<file path="src/rtl/riscv_pkg.sv">
`default_nettype none
// ============================================================================
// Module   : riscv_pkg
// Brief    : Opcodes, sequencer state, writeback-select and fault encodings
//            shared by the multi-cycle sequencer and its opcode decoder.
// Revision : 1.0 - initial release
// ============================================================================
package riscv_pkg;

  localparam logic [6:0] c_op_r      = 7'h33;
  localparam logic [6:0] c_op_i      = 7'h13;
  localparam logic [6:0] c_op_load   = 7'h03;
  localparam logic [6:0] c_op_store  = 7'h23;
  localparam logic [6:0] c_op_branch = 7'h63;
  localparam logic [6:0] c_op_jal    = 7'h6F;
  localparam logic [6:0] c_op_jalr   = 7'h67;
  localparam logic [6:0] c_op_lui    = 7'h37;
  localparam logic [6:0] c_op_auipc  = 7'h17;
  localparam logic [6:0] c_op_system = 7'h73;

  typedef enum logic [2:0] {
    S_FETCH  = 3'd0,
    S_DECODE = 3'd1,
    S_EXEC   = 3'd2,
    S_MEM    = 3'd3,
    S_WB     = 3'd4,
    S_HALT   = 3'd5
  } seq_state_t;

  typedef enum logic [1:0] {
    WB_ALU  = 2'd0,
    WB_LOAD = 2'd1,
    WB_PC4  = 2'd2,
    WB_RSVD = 2'd3
  } wb_sel_t;

  typedef enum logic [1:0] {
    FAULT_NONE    = 2'd0,
    FAULT_ILLEGAL = 2'd1,
    FAULT_TIMEOUT = 2'd2
  } fault_t;

  // One-hot instruction class; all-zero means the opcode is not recognised.
  typedef struct packed {
    logic r;
    logic i;
    logic load;
    logic store;
    logic branch;
    logic jal;
    logic jalr;
    logic lui;
    logic auipc;
    logic system;
  } opclass_t;

endpackage
`default_nettype wire

</file>
<file path="src/rtl/riscv_opclass_decoder.sv">
`default_nettype none
// ============================================================================
// Module   : riscv_opclass_decoder
// Brief    : Combinational RV32I major-opcode classifier (one-hot + illegal).
// Revision : 1.0 - initial release
// ============================================================================
module riscv_opclass_decoder
  import riscv_pkg::*;
(
  input  logic [6:0] opcode,
  output opclass_t   cls,
  output logic       illegal
);

  always_comb begin
    cls = '0;
    case (opcode)
      c_op_r:      cls.r      = 1'b1;
      c_op_i:      cls.i      = 1'b1;
      c_op_load:   cls.load   = 1'b1;
      c_op_store:  cls.store  = 1'b1;
      c_op_branch: cls.branch = 1'b1;
      c_op_jal:    cls.jal    = 1'b1;
      c_op_jalr:   cls.jalr   = 1'b1;
      c_op_lui:    cls.lui    = 1'b1;
      c_op_auipc:  cls.auipc  = 1'b1;
      c_op_system: cls.system = 1'b1;
      default:     cls        = '0;
    endcase
  end

  assign illegal = (cls == '0);

endmodule
`default_nettype wire

</file>
<file path="src/rtl/riscv_multicycle_sequencer.sv">
`default_nettype none
// ============================================================================
// Module   : riscv_multicycle_sequencer
// Brief    : Multi-cycle RV32I control FSM owning PC, IR, fault and retire count.
// Revision : 1.0 - initial release
// ============================================================================
module riscv_multicycle_sequencer
  import riscv_pkg::*;
#(
  parameter logic [31:0] RESET_PC    = 32'h0,
  parameter int          MEM_TIMEOUT = 16,
  parameter int          CNT_W       = 32
) (
  input  logic             clk,
  input  logic             rst_b,
  input  logic [31:0]      inst,
  output logic [31:0]      inst_addr,
  output logic [31:0]      ir,
  input  logic             branch_taken,
  input  logic [31:0]      branch_target,
  output logic             mem_req,
  output logic             mem_write_en,
  input  logic             mem_ready,
  output logic             rd_we,
  output logic [1:0]       wb_sel,
  output logic             halted,
  output logic [1:0]       fault,
  output logic [CNT_W-1:0] retired
);

  localparam int c_tmo_w = (MEM_TIMEOUT > 1) ? $clog2(MEM_TIMEOUT) : 1;
  localparam logic [c_tmo_w-1:0] c_tmo_last = c_tmo_w'(MEM_TIMEOUT - 1);

  seq_state_t         r_state, w_next_state;
  logic [31:0]        r_pc, w_next_pc;
  logic [31:0]        r_ir;
  fault_t             r_fault, w_next_fault;
  logic [CNT_W-1:0]   r_retired;
  logic [c_tmo_w-1:0] r_tmo_cnt, w_next_tmo;
  logic               w_retire;
  logic [31:0]        w_pc_plus4;
  opclass_t           w_cls;
  logic               w_illegal;
  wb_sel_t            w_wb_sel;

  riscv_opclass_decoder u_decoder (
    .opcode  (r_ir[6:0]),
    .cls     (w_cls),
    .illegal (w_illegal)
  );

  assign w_pc_plus4 = r_pc + 32'd4;

  always_comb begin
    w_next_state = r_state;
    w_next_pc    = r_pc;
    w_next_fault = r_fault;
    w_next_tmo   = r_tmo_cnt;
    w_retire     = 1'b0;
    case (r_state)
      S_FETCH: w_next_state = S_DECODE;
      S_DECODE: begin
        if (w_illegal) begin
          w_next_state = S_HALT;
          w_next_fault = FAULT_ILLEGAL;
        end else if (w_cls.system) begin
          // SYSTEM retires as it stops the core.
          w_next_state = S_HALT;
          w_retire     = 1'b1;
        end else begin
          w_next_state = S_EXEC;
        end
      end
      S_EXEC: begin
        if (w_cls.branch) begin
          w_next_pc    = branch_taken ? branch_target : w_pc_plus4;
          w_retire     = 1'b1;
          w_next_state = S_FETCH;
        end else if (w_cls.load || w_cls.store) begin
          w_next_tmo   = '0;
          w_next_state = S_MEM;
        end else begin
          w_next_state = S_WB;
        end
      end
      S_MEM: begin
        // A completion on the final allowed cycle is still honoured.
        if (mem_ready) begin
          w_next_tmo = '0;
          if (w_cls.store) begin
            w_next_pc    = w_pc_plus4;
            w_retire     = 1'b1;
            w_next_state = S_FETCH;
          end else begin
            w_next_state = S_WB;
          end
        end else if (r_tmo_cnt == c_tmo_last) begin
          w_next_state = S_HALT;
          w_next_fault = FAULT_TIMEOUT;
        end else begin
          w_next_tmo = r_tmo_cnt + c_tmo_w'(1);
        end
      end
      S_WB: begin
        w_next_pc    = (w_cls.jal || w_cls.jalr) ? {branch_target[31:1], 1'b0} : w_pc_plus4;
        w_retire     = 1'b1;
        w_next_state = S_FETCH;
      end
      S_HALT: w_next_state = S_HALT;
      default: w_next_state = S_FETCH;
    endcase
  end

  always_ff @(posedge clk) begin
    if (rst_b) begin
      r_state   <= S_FETCH;
      r_pc      <= RESET_PC;
      r_ir      <= '0;
      r_fault   <= FAULT_NONE;
      r_retired <= '0;
      r_tmo_cnt <= '0;
    end else begin
      r_state   <= w_next_state;
      r_pc      <= w_next_pc;
      r_fault   <= w_next_fault;
      r_tmo_cnt <= w_next_tmo;
      if (r_state == S_FETCH) r_ir <= inst;
      if (w_retire) r_retired <= r_retired + CNT_W'(1);
    end
  end

  always_comb begin
    w_wb_sel = WB_ALU;
    if (r_state == S_WB) begin
      if (w_cls.load)                    w_wb_sel = WB_LOAD;
      else if (w_cls.jal || w_cls.jalr)  w_wb_sel = WB_PC4;
    end
  end

  // Strobes are forced low while reset is asserted, even before the edge.
  assign mem_req      = !rst_b && (r_state == S_MEM);
  assign mem_write_en = mem_req && w_cls.store;
  assign rd_we        = !rst_b && (r_state == S_WB) && (r_ir[11:7] != 5'd0);
  assign wb_sel       = w_wb_sel;
  assign inst_addr    = r_pc;
  assign ir           = r_ir;
  assign halted       = (r_state == S_HALT);
  assign fault        = r_fault;
  assign retired      = r_retired;

endmodule
`default_nettype wire

</file>
<file path="config.mk">
export PLATFORM = asap7
export DESIGN_NAME = riscv_multicycle_sequencer
export DESIGN_NICKNAME = d
export VERILOG_FILES = /design/src/rtl/riscv_pkg.sv /design/src/rtl/riscv_opclass_decoder.sv /design/src/rtl/riscv_multicycle_sequencer.sv
export SDC_FILE = /design/constraint.sdc
export NUM_CORES = 1
export LEC_CHECK = 0
export BUFFER_PORTS_ARGS = -buffer_cell BUFx4_ASAP7_75t_R
export CAP_MARGIN = 20
export CORE_MARGIN = 0.75
export CORE_UTILIZATION = 54
export CORNER = BC
export CTS_CLUSTER_SIZE = 28
export DETAILED_ROUTE_END_ITERATION = 6
export PLACE_DENSITY_LB_ADDON = 0.1
export SLEW_MARGIN = 20
export SYNTH_ARGS = -nofsm -noshare
export SYNTH_HDL_FRONTEND = slang
export SYNTH_HIERARCHICAL = 1
export SYNTH_MINIMUM_KEEP_SIZE = 0
export SYNTH_SLANG_ARGS = --single-unit
</file>
<file path="constraint.sdc">
# times in ps, capacitances in fF
create_clock -name clk -period 380 [get_ports clk]
set_input_delay 38 -clock clk [delete_from_list [all_inputs] [get_ports clk]]
set_output_delay 38 -clock clk [all_outputs]
set_load 2 [all_outputs]
</file>
==> run metrics <==
DP Area around 100 sq um; GRT Residual Overflow 0; number of design-rule violations left by the first detailed-router iteration 186; initial core utilization 55.5%; outcome complete, no violations; deepest clock path buffer count 2; row count 45; half-perimeter wire length of the detailed placement result 1330 um; setup skew after layout 4.31 ps; class of the tightest hold or removal check in2reg; Final Instance Area 102 sq um; area delta synth->final 22.9%; num ports about 170; Num Clock Sinks between 100 and 150; kind of end point of the critical path flop; Fill cells 816; kind of start point of the critical path flop; final setup TNS 0 ps; maxcap violations 0; number of clock buffers inserted by TritonCTS 9; number of H-tree branching levels 3; detailed-routed wire length on M4 191 um; Worst Path Max Fanout 19; via density per instance 7.11; DIE WIDTH roughly 14 um; Req. time, crit path 423 ps; clock insertion delay at the later pin of the skew report 51 ps; Yosys Warn Count 33; Routed WL 1750 um; number of nets at the end of the flow 901; syn avg cell area 0.122 sq um; TritonCTS clock tree built; proportion of layout cells with a drive suffix above 1 40.6%; number of remaining DRC errors 0; number of buffer cells added on primary ports 171; number of failing hold endpoints at the final stage 0; clk slew on worst S/H paths 24 ps; instance count of the mapped netlist 686; vertical extent of the die 13.9 um; final weighted congestion in routability-driven placement between 0.5 and 0.6; maximum resistive drop on vdd roughly 4 mV; setup repair after global routing missed its margin false; total length of routed M3 wires 863 um; largest net degree at the start of global routing 45; cell area after synthesis 83.4 sq um; number of instances resized during post-cts repair 0; wire length of the first global-routing pass between 2000 and 3000 um; Worst Tran Pin Value between 100 and 150 ps; overall die area 194 sq um; Hold Buf Count CTS 0; Slew Viols, Final 0; total leakage power 66.7 nW; Initial DRT Pass Iterations 4; drt wl/cell ~1.9 um; via count of the first global-routing pass 6458; CP Data Arrival Time 366 ps; vias 6599; M2 wire length 619 um; pwr/cell area ~9500 mW/mm^2; number of endpoints failing setup at the final stage 0; portion of the clock cycle consumed by the worst path in the final layout between 80% and 90%; max frequency between 3000 and 4000 MHz; worst slew slack as a fraction of its limit 53.7%; global-route total usage across every layer 11.2%; Setup CP Type reg2reg; net count after synthesis 754; area inside the core boundary roughly 150 sq um; count of antenna diodes in the layout 0; antenna violation net count after detailed routing 0; final critical-path required period 323 ps; cell at the root of the clock tree BUFx4; Post-CTS Setup Repair Bufs 0
## placed cells by master, fill, tap and decap left out, types with 2 or more instances in the layout
cell type	n
BUFx3	5
NAND2x1	56
OA211x2	44
BUFx4	180
NAND2x2	2
NOR2x1	17
OA222x2	3
OR4x1	19
XNOR2x1	6
OAI21x1	22
DFFHQNx1	105
OR3x4	2
AND2x2	21
AO22x1	11
AOI211x1	4
OA21x2	27
AND4x1	3
INVx2	2
AND5x1	4
AO32x1	10
OR2x2	19
AND3x1	26
AOI21x1	7
AO21x1	22
OR4x2	5
INVx1	121
AO221x1	2
OR5x1	12
NAND3x1	2
XNOR2x2	11
OR3x1	47
INVx3	3
AND3x2	6
## critical path: stages (launching register included)
cell,delay [ps]
DFFHQNx1,44
INVx1,20
INVx1,14
AND5x2,31
AND3x2,24
INVx1,9
OR4x1,26
OA211x2,45
OR4x1,61
OAI21x1,16
AND3x2,22
## layer usage
layer	part of all wire (%)	GRT usage [%]	vias to the layer above
M1	-	-	2621
M2	35	23.4	3416
M3	49	23.0	455
M4	11	4.57	107
M5	4.6	3.64	0
M6	0	0	0
M7	0	0	-
## power breakdown
| group | internal, mW | switching [mW] |
|---|---|---|
| Clock | 0.105 | 0.155 |
| Sequential | 0.452 | 0.0237 |
| Combinational | 0.124 | 0.112 |
| Total | 0.680 | 0.290 |
## cell type report
cell class	count	area [sq um]	share of cell area, %
clock buffers	10	1.36	1.32
well taps	90	2.62	2.56
flip-flops and latches	105	30.6	29.9
repair buffers	177	18.0	17.6
inverters	124	5.50	5.37
multi-input cells	416	43.5	42.5
clock inverters	6	0.787	0.768
## state kept, by name, indices dropped and copies added (netlist names)
register   cells
r_tmo_cnt      4
r_state        3
fault          2
inst_addr     32
retired       32
ir            32
## metrics by stage
stage / utilization, % / setup slack [ps] / cells / hold slack [ps] / power [mW]
floorplan: - / 86.6 / 686 / 41.2 / 0.654
global placement: 66.8 / 62.9 / 912 / 42.7 / 0.726
detailed placement: 66.8 / 56.9 / 912 / 44.5 / 0.728
CTS: 68.2 / 58.6 / 928 / 8.96 / 0.975
global route: 68.2 / 46.5 / 928 / 6.31 / 0.997
finish: 68.2 / 57.5 / 928 / 10.2 / 0.971
## path summary, 6_finish.rpt
kind / start / end / slack, ps / cells after the start
worst max register to register: ir[3] / retired[25] / 57 / 10
worst max-delay path: ir[3] / retired[25] / 57 / 10
worst min-delay path: inst[7] / ir[7] / 10 / 2
worst min register to register: retired[8] / retired[8] / 45 / 1
Note: power is estimated with default switching activity, not from simulation.
